==> src/rtl/spi_pkg.sv <==
// Shared definitions for spi_burst_slave: the FSM state type and the
// helpers that derive header length and bit-counter width from the parameters.
package spi_pkg;

    typedef enum logic [2:0] {
        ST_IDLE,
        ST_HDR,
        ST_RD,
        ST_WR,
        ST_DONE
    } state_t;

    function automatic int unsigned hdr_len(input int unsigned addr_w);
        return addr_w + 1;
    endfunction

    function automatic int unsigned cnt_width(input int unsigned addr_w, input int unsigned data_w);
        int unsigned longest;
        longest = (addr_w + 1 > data_w) ? addr_w + 1 : data_w;
        return $clog2(longest + 1);
    endfunction

endpackage

==> src/rtl/spi_edge_sync.sv <==
// Synchronises the asynchronous SPI pins into clk and turns the synced sclk into
// one-clk sample/shift pulses for the selected CPOL/CPHA mode.
module spi_edge_sync #(
    parameter int unsigned SYNC_STAGES = 2,
    parameter bit          CPOL        = 1'b0,
    parameter bit          CPHA        = 1'b1
) (
    input  logic clk,
    input  logic rst_n,
    input  logic i_sclk,
    input  logic i_mosi,
    input  logic i_cs_n,
    output logic o_sample,
    output logic o_shift,
    output logic o_mosi,
    output logic o_cs_n
);

    // Sampling happens on the rising edge in modes 0 and 3, falling in modes 1 and 2.
    localparam bit SAMPLE_RISE = (CPOL == CPHA);

    logic [SYNC_STAGES-1:0] r_sclk_sync;
    logic [SYNC_STAGES-1:0] r_mosi_sync;
    logic [SYNC_STAGES-1:0] r_cs_sync;
    logic                   r_sclk_prev;
    logic                   r_sample;
    logic                   r_shift;
    logic                   r_mosi;
    logic                   r_cs_n;
    logic                   w_rise;
    logic                   w_fall;

    assign w_rise = r_sclk_sync[SYNC_STAGES-1] & ~r_sclk_prev;
    assign w_fall = ~r_sclk_sync[SYNC_STAGES-1] & r_sclk_prev;

    always_ff @(posedge clk or negedge rst_n) begin
        if (!rst_n) begin
            r_sclk_sync <= {SYNC_STAGES{CPOL}};
            r_mosi_sync <= '0;
            r_cs_sync   <= '1;
            r_sclk_prev <= CPOL;
            r_sample    <= 1'b0;
            r_shift     <= 1'b0;
            r_mosi      <= 1'b0;
            r_cs_n      <= 1'b1;
        end else begin
            r_sclk_sync <= {r_sclk_sync[SYNC_STAGES-2:0], i_sclk};
            r_mosi_sync <= {r_mosi_sync[SYNC_STAGES-2:0], i_mosi};
            r_cs_sync   <= {r_cs_sync[SYNC_STAGES-2:0], i_cs_n};
            r_sclk_prev <= r_sclk_sync[SYNC_STAGES-1];
            r_sample    <= SAMPLE_RISE ? w_rise : w_fall;
            r_shift     <= SAMPLE_RISE ? w_fall : w_rise;
            r_mosi      <= r_mosi_sync[SYNC_STAGES-1];
            r_cs_n      <= r_cs_sync[SYNC_STAGES-1];
        end
    end

    assign o_sample = r_sample;
    assign o_shift  = r_shift;
    assign o_mosi   = r_mosi;
    assign o_cs_n   = r_cs_n;

endmodule

==> src/rtl/spi_burst_slave.sv <==
// Oversampled SPI register-interface slave (all CPOL/CPHA modes, R/W header).
// Define SPI_BURST_EN for multi-word bursts with address auto-increment.
module spi_burst_slave #(
    parameter int unsigned ADDR_W      = 7,
    parameter int unsigned DATA_W      = 8,
    parameter bit          CPOL        = 1'b0,
    parameter bit          CPHA        = 1'b1,
    parameter int unsigned SYNC_STAGES = 2
) (
    input  logic              clk,
    input  logic              rst_n,
    input  logic              sclk,
    input  logic              mosi,
    input  logic              cs_n,
    output logic              miso,
    output logic              miso_oe,
    output logic [ADDR_W-1:0] addr,
    output logic [DATA_W-1:0] wr_data,
    output logic              wr_en,
    output logic              rd_en,
    input  logic [DATA_W-1:0] rd_data,
    output logic              busy
);
    import spi_pkg::*;

    localparam int unsigned HDR_LEN = hdr_len(ADDR_W);
    localparam int unsigned CNT_W   = cnt_width(ADDR_W, DATA_W);
    // Holds only the bits before the current one; the live bit comes from w_mosi.
    localparam int unsigned PW      = ((HDR_LEN > DATA_W) ? HDR_LEN : DATA_W) - 1;
    localparam logic [CNT_W-1:0] HDR_LAST  = CNT_W'(HDR_LEN - 1);
    localparam logic [CNT_W-1:0] WORD_LAST = CNT_W'(DATA_W - 1);

    logic w_sample, w_shift, w_mosi, w_cs_n;
    logic [HDR_LEN-1:0] w_hdr;
    logic [DATA_W-1:0]  w_word;
    logic [DATA_W-1:0]  w_tx_src;

    state_t             r_state;
    logic [CNT_W-1:0]   r_bit_cnt;
    logic [PW-1:0]      r_shreg;
    logic [DATA_W-1:0]  r_tx;
    logic               r_load;
    logic               r_miso, r_miso_oe, r_wr_en, r_rd_en, r_busy;
    logic [ADDR_W-1:0]  r_addr;
    logic [DATA_W-1:0]  r_wr_data;

    spi_edge_sync #(
        .SYNC_STAGES(SYNC_STAGES),
        .CPOL       (CPOL),
        .CPHA       (CPHA)
    ) u_sync (
        .clk     (clk),
        .rst_n   (rst_n),
        .i_sclk  (sclk),
        .i_mosi  (mosi),
        .i_cs_n  (cs_n),
        .o_sample(w_sample),
        .o_shift (w_shift),
        .o_mosi  (w_mosi),
        .o_cs_n  (w_cs_n)
    );

    assign w_hdr  = {r_shreg[HDR_LEN-2:0], w_mosi};
    assign w_word = {r_shreg[DATA_W-2:0], w_mosi};
    // A shift edge may land on the very clk rd_data is captured, so bypass it.
    assign w_tx_src = r_load ? rd_data : r_tx;

    always_ff @(posedge clk or negedge rst_n) begin
        if (!rst_n) begin
            r_state   <= ST_IDLE;
            r_bit_cnt <= '0;
            r_shreg   <= '0;
            r_tx      <= '0;
            r_load    <= 1'b0;
            r_miso    <= 1'b0;
            r_miso_oe <= 1'b0;
            r_wr_en   <= 1'b0;
            r_rd_en   <= 1'b0;
            r_busy    <= 1'b0;
            r_addr    <= '0;
            r_wr_data <= '0;
        end else begin
            r_wr_en <= 1'b0;
            r_rd_en <= 1'b0;
            r_busy  <= ~w_cs_n;
            r_load  <= r_rd_en;
            if (w_cs_n) begin
                r_state   <= ST_IDLE;
                r_bit_cnt <= '0;
                r_shreg   <= '0;
                r_tx      <= '0;
                r_load    <= 1'b0;
                r_miso    <= 1'b0;
                r_miso_oe <= 1'b0;
            end else begin
                case (r_state)
                    ST_IDLE: begin
                        r_state   <= ST_HDR;
                        r_bit_cnt <= '0;
                    end
                    ST_HDR: if (w_sample) begin
                        r_shreg <= {r_shreg[PW-2:0], w_mosi};
                        if (r_bit_cnt == HDR_LAST) begin
                            r_bit_cnt <= '0;
                            r_addr    <= w_hdr[ADDR_W-1:0];
                            if (w_hdr[HDR_LEN-1]) begin
                                r_state   <= ST_RD;
                                r_rd_en   <= 1'b1;
                                r_miso_oe <= 1'b1;
                            end else begin
                                r_state <= ST_WR;
                            end
                        end else begin
                            r_bit_cnt <= r_bit_cnt + 1'b1;
                        end
                    end
                    ST_WR: begin
`ifdef SPI_BURST_EN
                        if (r_wr_en) r_addr <= r_addr + 1'b1;
`endif
                        if (w_sample) begin
                            r_shreg <= {r_shreg[PW-2:0], w_mosi};
                            if (r_bit_cnt == WORD_LAST) begin
                                r_bit_cnt <= '0;
                                r_wr_data <= w_word;
                                r_wr_en   <= 1'b1;
`ifndef SPI_BURST_EN
                                r_state   <= ST_DONE;
`endif
                            end else begin
                                r_bit_cnt <= r_bit_cnt + 1'b1;
                            end
                        end
                    end
                    ST_RD: begin
                        if (r_load) r_tx <= rd_data;
                        if (w_shift) begin
                            r_miso <= w_tx_src[DATA_W-1];
                            r_tx   <= {w_tx_src[DATA_W-2:0], 1'b0};
                        end
                        if (w_sample) begin
                            if (r_bit_cnt == WORD_LAST) begin
                                r_bit_cnt <= '0;
`ifdef SPI_BURST_EN
                                r_addr    <= r_addr + 1'b1;
                                r_rd_en   <= 1'b1;
`else
                                r_state   <= ST_DONE;
                                r_miso    <= 1'b0;
                                r_miso_oe <= 1'b0;
`endif
                            end else begin
                                r_bit_cnt <= r_bit_cnt + 1'b1;
                            end
                        end
                    end
                    ST_DONE: r_state <= ST_DONE;
                    default: r_state <= ST_IDLE;
                endcase
            end
        end
    end

    assign miso    = r_miso;
    assign miso_oe = r_miso_oe;
    assign addr    = r_addr;
    assign wr_data = r_wr_data;
    assign wr_en   = r_wr_en;
    assign rd_en   = r_rd_en;
    assign busy    = r_busy;

endmodule

==> config.mk <==
export PLATFORM = ihp-sg13g2
export DESIGN_NAME = spi_burst_slave
export DESIGN_NICKNAME = d
export VERILOG_FILES = /design/src/rtl/spi_pkg.sv /design/src/rtl/spi_edge_sync.sv /design/src/rtl/spi_burst_slave.sv
export SDC_FILE = /design/constraint.sdc
export NUM_CORES = 1
export LEC_CHECK = 0
export BUFFER_PORTS_ARGS = -buffer_cell sg13g2_buf_4
export CAP_MARGIN = 30
export CORE_UTILIZATION = 45
export CTS_CLUSTER_DIAMETER = 80
export DETAILED_ROUTE_END_ITERATION = 8
export PLACE_DENSITY = 0.66
export SLEW_MARGIN = 5
export SYNTH_ARGS = -nofsm -noshare
export SYNTH_HDL_FRONTEND = slang
export SYNTH_SLANG_ARGS = --single-unit
export TNS_END_PERCENT = 30
==> constraint.sdc <==
create_clock -name clk -period 1.4 [get_ports clk]
set_input_delay 0.21 -clock clk [delete_from_list [all_inputs] [get_ports clk]]
set_output_delay 0.21 -clock clk [all_outputs]
set_load 0.005 [all_outputs]
==> ihp-sg13g2_excerpts/config.mk <==
# From ihp-sg13g2/config.mk (excerpt)
# The design's config.mk overrides what is set with ?=.
export DONT_USE_CELLS += \
sg13g2_lgcp_1 \
sg13g2_sighold \
sg13g2_slgcp_1 \
sg13g2_dfrbp_2
export MIN_ROUTING_LAYER    ?= Metal2
export MAX_ROUTING_LAYER    ?= Metal5
==> ihp-sg13g2_excerpts/tech.lef <==
# From ihp-sg13g2/lef/sg13g2_tech.lef (excerpt)
LAYER Metal2
  TYPE ROUTING ;
  DIRECTION VERTICAL ;
  PITCH 0.48 ;
  WIDTH 0.20 ;
END Metal2
LAYER Metal3
  TYPE ROUTING ;
  DIRECTION HORIZONTAL ;
  PITCH 0.42 ;
  WIDTH 0.20 ;
END Metal3
LAYER Metal4
  TYPE ROUTING ;
  DIRECTION VERTICAL ;
  PITCH 0.48 ;
  WIDTH 0.20 ;
END Metal4
LAYER Metal5
  TYPE ROUTING ;
  DIRECTION HORIZONTAL ;
  PITCH 0.42 ;
  WIDTH 0.20 ;
END Metal5
# From ihp-sg13g2/lef/sg13g2_stdcell.lef (excerpt)
SITE CoreSite
  CLASS CORE ;
  SIZE 0.48 BY 3.78 ;
END CoreSite
==> ihp-sg13g2_excerpts/setRC.tcl <==
# From ihp-sg13g2/setRC.tcl (excerpt)
# Resistance in kohm and capacitance in pF, per um of wire. Final timing uses extracted values instead.
set_layer_rc -layer Metal2 -resistance 2.53519E-03 -capacitance 1.69121E-04
set_layer_rc -layer Metal3 -resistance 1.54329E-03 -capacitance 1.82832E-04
set_layer_rc -layer Metal4 -resistance 6.31424E-04 -capacitance 1.66454E-04
set_layer_rc -layer Metal5 -resistance 6.84051E-04 -capacitance 8.57431E-05
set_wire_rc -signal -resistance 2.07259E-03 -capacitance 1.73072E-04
set_wire_rc -clock -resistance 2.48603E-03 -capacitance 1.44812E-04
==> ihp-sg13g2_excerpts/cells.lib <==
/* Excerpt of the cell library that the flow read, with its values unchanged. Cells: for some kinds
   of gate, the type with the most total area after synthesis. It also covers part of the worst
   setup path after layout. Some of that path's arcs have their delay table, in full. The other
   tables are samples, cut to their first index points. Other cells, attributes and tables are
   omitted. */
/* ihp-sg13g2/lib/sg13g2_stdcell_typ_1p20V_25C.lib */
library (sg13g2_stdcell_typ_1p20V_25C) {
  delay_model : table_lookup;
  capacitive_load_unit (1,pf);
  leakage_power_unit : "1pW";
  time_unit : "1ns";
  voltage_unit : "1V";
  nom_temperature : 25;
  nom_voltage : 1.2;
  operating_conditions (sg13g2_stdcell_typ_1p20V_25C) {
    process : 1;
    temperature : 25;
    voltage : 1.2;
  }
  power_lut_template (POWER_7x7ds1) {
    variable_1 : input_transition_time;
    variable_2 : total_output_net_capacitance;
  }
  lu_table_template (TIMING_DELAY_7x7ds1) {
    variable_1 : input_net_transition;
    variable_2 : total_output_net_capacitance;
  }
  power_lut_template (passive_POWER_7x1ds1) {
    variable_1 : input_transition_time;
  }
  cell (sg13g2_buf_2) {
    area : 9.072;
    pin (X) {
      direction : "output";
      function : "A";
      max_capacitance : 0.6;
      timing () {
        related_pin : "A";
        timing_sense : positive_unate;
        timing_type : combinational;
        cell_rise (TIMING_DELAY_7x7ds1) {
          index_1 ("0.0186, 0.0966, 0.174, 0.3294, 0.6408, 1.263, 2.5074");
          index_2 ("0.001, 0.0468, 0.078, 0.1296, 0.216, 0.36, 0.6");
          values ( \
            "0.0560683, 0.126202, 0.169967, 0.241918, 0.362315, 0.562233, 0.895548", \
            "0.0935084, 0.164723, 0.20844, 0.280341, 0.400506, 0.601202, 0.934418", \
            "0.117733, 0.190429, 0.234213, 0.306203, 0.42641, 0.626761, 0.960431", \
            "0.152792, 0.229717, 0.272788, 0.344359, 0.46425, 0.664215, 0.997503", \
            "0.200937, 0.287749, 0.330368, 0.401223, 0.520785, 0.719891, 1.05289", \
            "0.26609, 0.368462, 0.411913, 0.48229, 0.601108, 0.800279, 1.13212", \
            "0.354724, 0.48041, 0.528316, 0.600564, 0.719995, 0.917843, 1.24889" \
          );
        }
      }
    }
    pin (A) {
      direction : "input";
      capacitance : 0.00261926;
    }
  }
  cell (sg13g2_dfrbpq_1) {
    area : 48.9888;
    cell_leakage_power : 510.516;
    pin (Q) {
      direction : "output";
      function : "IQ";
      max_capacitance : 0.3;
    }
    pin (CLK) {
      direction : "input";
      capacitance : 0.00276968;
      internal_power () {
        rise_power (passive_POWER_7x1ds1) {
          index_1 ("0.0186, 0.0966, 0.174");
          values ( \
            "0.0110468, 0.0106605, 0.0106869" \
          );
        }
      }
    }
    pin (D) {
      direction : "input";
      capacitance : 0.00141962;
    }
    pin (RESET_B) {
      direction : "input";
      capacitance : 0.00508666;
    }
    ff (IQ,IQN) {
      clear : "RESET_B'";
      clocked_on : "CLK";
      next_state : "D";
    }
  }
  cell (sg13g2_mux2_1) {
    area : 18.144;
    cell_leakage_power : 246.339;
    pin (X) {
      direction : "output";
      function : "(!S*A0)+(S*A1)";
      max_capacitance : 0.3;
      internal_power () {
        related_pin : "S";
        rise_power (POWER_7x7ds1) {
          index_1 ("0.0186, 0.0966, 0.174");
          index_2 ("0.001, 0.0234");
          values ( \
            "0.00907677, 0.00945737", \
            "0.00898543, 0.00934673", \
            "0.00895423, 0.00924473" \
          );
        }
      }
    }
    pin (A0) {
      direction : "input";
      capacitance : 0.00278055;
    }
    pin (A1) {
      direction : "input";
      capacitance : 0.00288461;
    }
    pin (S) {
      direction : "input";
      capacitance : 0.00505031;
    }
  }
  cell (sg13g2_nand2_1) {
    area : 7.2576;
    cell_leakage_power : 81.2456;
    pin (Y) {
      direction : "output";
      function : "!(A*B)";
      max_capacitance : 0.3;
    }
    pin (A) {
      direction : "input";
      capacitance : 0.00288593;
    }
    pin (B) {
      direction : "input";
      capacitance : 0.00297812;
    }
  }
  cell (sg13g2_nand2_2) {
    area : 10.8864;
    pin (Y) {
      direction : "output";
      function : "!(A*B)";
      max_capacitance : 0.6;
      timing () {
        related_pin : "B";
        timing_sense : negative_unate;
        timing_type : combinational;
        cell_fall (TIMING_DELAY_7x7ds1) {
          index_1 ("0.0186, 0.0966, 0.174, 0.3294, 0.6408, 1.263, 2.5074");
          index_2 ("0.001, 0.0468, 0.078, 0.1296, 0.216, 0.36, 0.6");
          values ( \
            "0.0335398, 0.133185, 0.199677, 0.309473, 0.493418, 0.799786, 1.31017", \
            "0.0573555, 0.170153, 0.237361, 0.347459, 0.53152, 0.838136, 1.34871", \
            "0.0707263, 0.201703, 0.271956, 0.383336, 0.567648, 0.874229, 1.38559", \
            "0.0874377, 0.253501, 0.332187, 0.450887, 0.638709, 0.946017, 1.45676", \
            "0.109149, 0.33448, 0.431088, 0.567201, 0.771483, 1.08904, 1.60204", \
            "0.141235, 0.454795, 0.580609, 0.752435, 0.993675, 1.34648, 1.8855", \
            "0.190172, 0.620193, 0.797667, 1.02807, 1.33693, 1.76615, 2.37824" \
          );
        }
      }
    }
    pin (A) {
      direction : "input";
      capacitance : 0.00559162;
    }
    pin (B) {
      direction : "input";
      capacitance : 0.00571313;
    }
  }
  cell (sg13g2_nor3_1) {
    area : 9.072;
    pin (Y) {
      direction : "output";
      function : "!(A+B+C)";
      max_capacitance : 0.3;
      timing () {
        related_pin : "B";
        timing_sense : negative_unate;
        timing_type : combinational;
        cell_rise (TIMING_DELAY_7x7ds1) {
          index_1 ("0.0186, 0.0966, 0.174, 0.3294, 0.6408, 1.263, 2.5074");
          index_2 ("0.001, 0.0234, 0.039, 0.0648, 0.108, 0.18, 0.3");
          values ( \
            "0.0713288, 0.270165, 0.406929, 0.632144, 1.00944, 1.63824, 2.68612", \
            "0.0964829, 0.298894, 0.436026, 0.66196, 1.03993, 1.66866, 2.71678", \
            "0.112423, 0.325133, 0.462346, 0.688677, 1.06671, 1.69619, 2.74478", \
            "0.133441, 0.375226, 0.51581, 0.743072, 1.12124, 1.75103, 2.80035", \
            "0.161297, 0.45986, 0.614888, 0.851935, 1.23404, 1.86441, 2.91316", \
            "0.203621, 0.587076, 0.772111, 1.03961, 1.44614, 2.08793, 3.13766", \
            "0.268895, 0.768212, 1.00489, 1.33168, 1.80298, 2.50073, 3.58586" \
          );
        }
      }
    }
    pin (A) {
      direction : "input";
      capacitance : 0.00301098;
    }
    pin (B) {
      direction : "input";
      capacitance : 0.00302226;
    }
    pin (C) {
      direction : "input";
      capacitance : 0.00289876;
    }
  }
}
Word-level counts from Yosys, hierarchy flattened
Cells that the tools add are included.
Widths: inputs -> output; s select.
- multiplexer cells: 40
- add/subtract/negate cells: 1
- equality and inequality tests: 13
- reduce and logical (&&, ||, !) cells: 15
- bitwise operators: 5
- operator list (kind ; number):
    $mux 8 ; 4
    $mux 1 ; 22
    $mux 7 ; 3
    $mux 3 ; 5
    $ne 3x1->1 const B ; 5
    $mux 4 ; 3
    $pmux 3 s4 ; 1
    $reduce_and 4->1 ; 3
    $ne 3x2->1 const B ; 3
    $pmux 4 s2 ; 1
    $eq 3x2->1 const B ; 2
    $reduce_and 6->1 ; 1
    $reduce_bool 2->1 ; 3
    $reduce_bool 3->1 ; 2
    $add 4x1->4 const B ; 1
    $eq 4x3->1 const B ; 1
    $reduce_and 2->1 ; 2
    $reduce_or 2->1 ; 2
    $eq 3x1->1 const B ; 1
    $eq 3x3->1 const B ; 1
    $logic_not 3->1 ; 1
    $not 1->1 ; 3
    $reduce_or 3->1 ; 1
    $and 1x1->1 ; 2
    $pmux 1 s2 ; 1
- bits of input ports: 13
- flip-flop bits (word level): 54
- logic and storage cells: 94

Depth between registers and ports, before layout
- depth in word-level cells: 6
- mapped depth: 5

By module
A second synthesis with hierarchy kept.
- cell total of the unflattened synthesis: 190
- area total of the unflattened synthesis: 4120.4 µm²
- by module, submodules not included (module ; cells an instance ; instances ; area an instance (µm²)):
    spi_burst_slave ; 175 ; 1 ; 3552.4
    spi_edge_sync ; 15 ; 1 ; 567.9

Least setup slack after synthesis
No wires, ideal clock.
- path kind: flip-flop to flip-flop
- start point: register r_bit_cnt[0]
- end point: register r_addr[1], in the netlist addr[1]
- cell stages (with the launch flop): 6
- arrival: 0.937 ns
- period minus slack after synthesis: 1.059 ns
- setup time: 0.122 ns
- path slack: 0.341 ns
- path through: dfrbpq_1 nand2_2 or3_1 buf_4 nor3_2 mux2_1
- word-level cells in the longest chain between the ends: 2
- ends and longest elaborated chain (element ; RTL line ; RTL):
    start, declared ; spi_burst_slave.sv:39 ; logic [CNT_W-1:0] r_bit_cnt;
    start signal, assigned ; spi_burst_slave.sv:114 ; r_bit_cnt <= r_bit_cnt + 1'b1;
    start signal, assigned ; spi_burst_slave.sv:131 ; r_bit_cnt <= r_bit_cnt + 1'b1;
    start signal, assigned ; spi_burst_slave.sv:153 ; r_bit_cnt <= r_bit_cnt + 1'b1;
    $eq 4x3->1 ; spi_burst_slave.sv:103 ; if (r_bit_cnt == HDR_LAST) begin
    $reduce_and 4->1 (no source line) ; - ;
    end signal, assigned ; spi_burst_slave.sv:105 ; r_addr <= w_hdr[ADDR_W-1:0];
    end, declared ; spi_burst_slave.sv:44 ; logic [ADDR_W-1:0] r_addr;
Every way passes these cells.
A chain may end at the register's enable or synchronous reset.

Final worst setup path
- start point: register r_bit_cnt[0]
- end point: register r_wr_data[6], in the netlist wr_data[6]
- word-level cells in the longest chain between the ends: 2
- ends and longest elaborated chain (element ; RTL line ; RTL):
    $eq 4x3->1 ; spi_burst_slave.sv:123 ; if (r_bit_cnt == WORD_LAST) begin
    $reduce_and 4->1 (no source line) ; - ;
    end signal, assigned ; spi_burst_slave.sv:125 ; r_wr_data <= w_word;
    end, declared ; spi_burst_slave.sv:45 ; logic [DATA_W-1:0] r_wr_data;
Every way passes these cells.

Cells and area after synthesis, for the excerpt's cell types
- instances and area (cell ; number ; total area (µm²)):
    dfrbpq_1 ; 54 ; 2645.4
    mux2_1 ; 30 ; 544.3
    nand2_1 ; 25 ; 181.4
    nor3_1 ; 2 ; 18.1
    nand2_2 ; 1 ; 10.9
    buf_2 ; 1 ; 9.1
    types not in the excerpt (20) ; 77 ; 716.6
    all cells ; 190 ; 4125.8

Worst setup path after layout, arc by arc
With extracted wires. A load is pins plus wire; the timer also models wire resistance, so a delay can differ from the table's value at that load.
- path kind: flip-flop to flip-flop
- clock arrival at the launching flip-flop: 0.2229 ns
- arc by arc (cell ; arc ; edges ; wire delay to the input (ns) ; input transition (ns) ; load (pF) ; arc delay (ns) ; arrival at the output (ns)):
    dfrbpq_1 ; CLK -> Q ; rise -> rise ; 0.0000 ; 0.0467 ; 0.0174 ; 0.2176 ; 0.4405
    nand2_2 ; B -> Y ; rise -> fall ; 0.0001 ; 0.0785 ; 0.0104 ; 0.0743 ; 0.5150
    nor3_1 ; B -> Y ; fall -> rise ; 0.0001 ; 0.0482 ; 0.0164 ; 0.2185 ; 0.7336
    and4_1 ; C -> X ; rise -> rise ; 0.0002 ; 0.2352 ; 0.0103 ; 0.2345 ; 0.9683
    buf_2 ; A -> X ; rise -> rise ; 0.0001 ; 0.0671 ; 0.0527 ; 0.1575 ; 1.1258
    mux2_1 ; S -> X ; rise -> fall ; 0.0009 ; 0.1137 ; 0.0041 ; 0.1858 ; 1.3126
- arrival: 1.3126 ns
- required time: 1.5108 ns
- path slack: 0.1982 ns

==> flow_summary.toml <==
[global_route]
first_global_vias = 1603
grt_max_degree = 9
grt_pass1_wl_um = 10500
use_metal2_pct = 14.3
gr-usage-metal3_pct = 8.28
antenna_found_initial = 0
grt-ovfl-total = 0
grt.busiest_layer = "Metal2"
track_usage_pct = 5.44
use_metal4_pct = 0

[clock_tree]
cts_num_sinks = 54
cts_buffer_depth = 2
clkTransAtPathRegs_ns = 0.05
cts_buffers = 9
post-cts-setup-buffers = 0
worstSkewPairLatency_ns = 0.23
hold_buffers = 0
cts_tree = "done"
root_buffer = "buf_4"
ctsResizeCount = 0
ctsHtreeMaxLevel = 3

[timing]
fin_skew_ns = 0.00624
grt_setup_unrepaired = "false"
worst_pin_slew_ns = 0.235
finalSetupTns_ns = 0
finalCritPeriodShare_pct = 85.8
hold_viol_final = 0
fin_crit_ns = 1.20
setup_viol = 0
drv_fanout = 0
whs_ns = 0.0691
finalMaxSlewViolations = 0
fmax_ghz = 0.832
maxSlewHeadroom_pct = 90.6

[die]
start_util_pct = 47.9
n_tap_cell = 0
die_h_um = 131
dieArea_um2 = 17100
ioPinCount = 33
die_w_um = 131
row_count = 24
core-area_um2 = 8620

[setup_path]
rrSetupSlack_ns = 0.20
worstPathRequired_ns = 1.51
worstSetupPathType = "flop to flop"
worst_ep_arrival_time_ns = 1.31
max_stage_delay_ns = 0.23
worst_r2r_path_depth = 5
cp_max_fo = 8
crit_chain = "nand2_2 > nor3_1 > and4_1 > buf_2 > mux2_1"
end_kind = "flop"
reg2reg_to = "wr_data[6]"
crit_buf_inv = 1
setup.worst_path.start_class = "flop"
cp_top_family = "simple AND/OR/NAND/NOR gates"
crit-reg2reg-launch = "r_bit_cnt[0]"
slowest_stage = "and4_1"

[power_and_ir_drop]
vdd.ir_drop.worst_uv = 5100
leakage_uw = 0.266
p_per_area_nw_per_um2 = 565

[placed_design]
dpl.hpwl_um = 4870
port_buffers = 32
place.gp.congestion = 0.474

[logic_synthesis]
yosysWarnings = 1
syn_area_per_cell_um2 = 21.7
netlist_area_um2 = 4130
ys_seq_area_share_pct = 64.1
synth_cell_type_count = 26
synth_fp_nets = 203
synthCells = 190
ys_ff_latch = 54

[worst_hold_path]
min_path_type = "input port to flop"
min_from = "mosi"
whs_path_depth = 1
holdPathEnd = "u_sync.r_mosi_sync[0]"

[routing]
dr.first_iter.drc_count = 59
firstDrtPassIters = 4
via_per_inst = 6.07
wl_um = 6350
vias = 1487
ant_nets = 0
routedWlPerCell_um = 25.9
drc = 0

[layout]
n_antenna_cell = 0
finalNetCount = 258
drive_above_1_share_pct = 19.6
fillCellCount = 452
syn2layout_area_growth_pct = 16.6

[outcome]
outcome = "finished, final reports clean"

[run]
drv_cap = 0
## worst max-delay path by stage
stage | slack, ns | from | end | cells past startpoint
2_1_floorplan | 0.34 | r_bit_cnt[0] | addr[1] | 5
3_3_place_gp | 0.29 | r_bit_cnt[0] | wr_data[3] | 5
3_5_place_dp | 0.20 | r_bit_cnt[0] | wr_data[1] | 5
4_1_cts | 0.19 | r_bit_cnt[0] | wr_data[6] | 5
5_1_grt | 0.12 | r_state[1] | r_tx[3] | 5
6_report | 0.20 | r_bit_cnt[0] | wr_data[6] | 5
## final cells by class
class	instances	area [µm²]	area share [%]
multi-input combinational	121	1370	28.4
clock inverter	2	10.9	0.226
clock buffer	9	131	2.72
timing repair buffer	53	624	13.0
sequential	54	2650	55.0
inverter	6	32.7	0.679
## state kept, by name, summed over array words and instances (netlist names)
name,count
r_bit_cnt,4
r_state,3
r_shreg,7
busy,1
u_sync.r_sclk_prev,1
u_sync.r_mosi_sync,2
addr,7
r_load,1
u_sync.o_cs_n,1
u_sync.o_mosi,1
r_tx,8
miso_oe,1
u_sync.o_shift,1
u_sync.r_cs_sync,2
wr_en,1
u_sync.o_sample,1
u_sync.r_sclk_sync,2
miso,1
rd_en,1
wr_data,8
## through the flow
| step | power (µW) | utilization [%] | setup WS (ns) | cells | instance area [µm²] |
|---|---|---|---|---|---|
| global placement | 2200 | 54.1 | 0.287 | 234 | 4670 |
| floorplan | 2150 | - | 0.341 | 190 | 4130 |
| global route | 2810 | 55.8 | 0.123 | 245 | 4810 |
| detailed placement | 2200 | 54.1 | 0.203 | 234 | 4670 |
| finish | 2720 | 55.8 | 0.198 | 245 | 4810 |
| CTS | 2740 | 55.8 | 0.194 | 245 | 4810 |
## synth_stat cells (all sizes together)
| cell | instances | area (µm²) |
|---|---|---|
| a21oi | 18 | 163 |
| a221oi | 1 | 14.5 |
| a22oi | 3 | 32.5 |
| and2 | 3 | 27.2 |
| and4 | 1 | 14.5 |
| buf | 9 | 81.6 |
| dfrbpq | 54 | 2650 |
| inv | 6 | 32.7 |
| mux2 | 30 | 544 |
| nand2 | 26 | 192 |
| nand2b | 6 | 54.4 |
| nand3 | 8 | 72.6 |
| nand4 | 1 | 10.9 |
| nor2 | 7 | 50.8 |
| nor2b | 6 | 54.4 |
| nor3 | 3 | 34.5 |
| o21ai | 2 | 18.1 |
| or2 | 1 | 10.9 |
| or3 | 1 | 12.7 |
| or4 | 1 | 14.5 |
| xnor2 | 2 | 29.0 |
| xor2 | 1 | 14.5 |
## cells in the final DEF, fill, tap and decap left out
cell type,netlist,layout
dfrbpq_1,54,54
buf_4,2,41
mux2_1,30,30
nand2_1,25,25
a21oi_1,18,18
buf_1,6,17
inv_1,6,8
nand3_1,8,8
nor2_1,7,7
nor2b_1,6,6
nand2b_1,6,6
buf_2,1,4
and2_1,3,3
a22oi_1,3,3
nor3_1,2,2
xnor2_1,2,2
o21ai_1,2,2
nand2_2,1,1
and4_1,1,1
or3_1,1,1
nor3_2,1,1
nand4_1,1,1
xor2_1,1,1
or2_2,1,1
or4_1,1,1
a221oi_1,1,1
## kinds of logic (layout without fill, tap and decap cells)
kind of cell           Yosys count  after routing  synth area share [%]
buffers and inverters           15             70                  2.77
AO/OA/AOI/OAI                   24             24                  5.54
XOR/XNOR                         3              3                  1.06
flip-flops                      54             54                  64.1
multiplexers                    30             30                  13.2
AND/OR/NAND/NOR                 64             64                  13.3
## report_power, final
part           internal [µW]  switching (µW)
sequential              2090            8.54
combinational           34.1            42.3
clock                    241             306
total                   2360             356
## metal layers
metal / vias to the layer above / share of wire, % / wire length (µm)
Metal2: 666 / 56 / 3570
Metal5: - / 0 / 0
Metal4: 0 / 1.5 / 94
Metal3: 20 / 42 / 2680
Metal1: 801 / - / -
No activity file was read; power rests on OpenSTA's default activity.
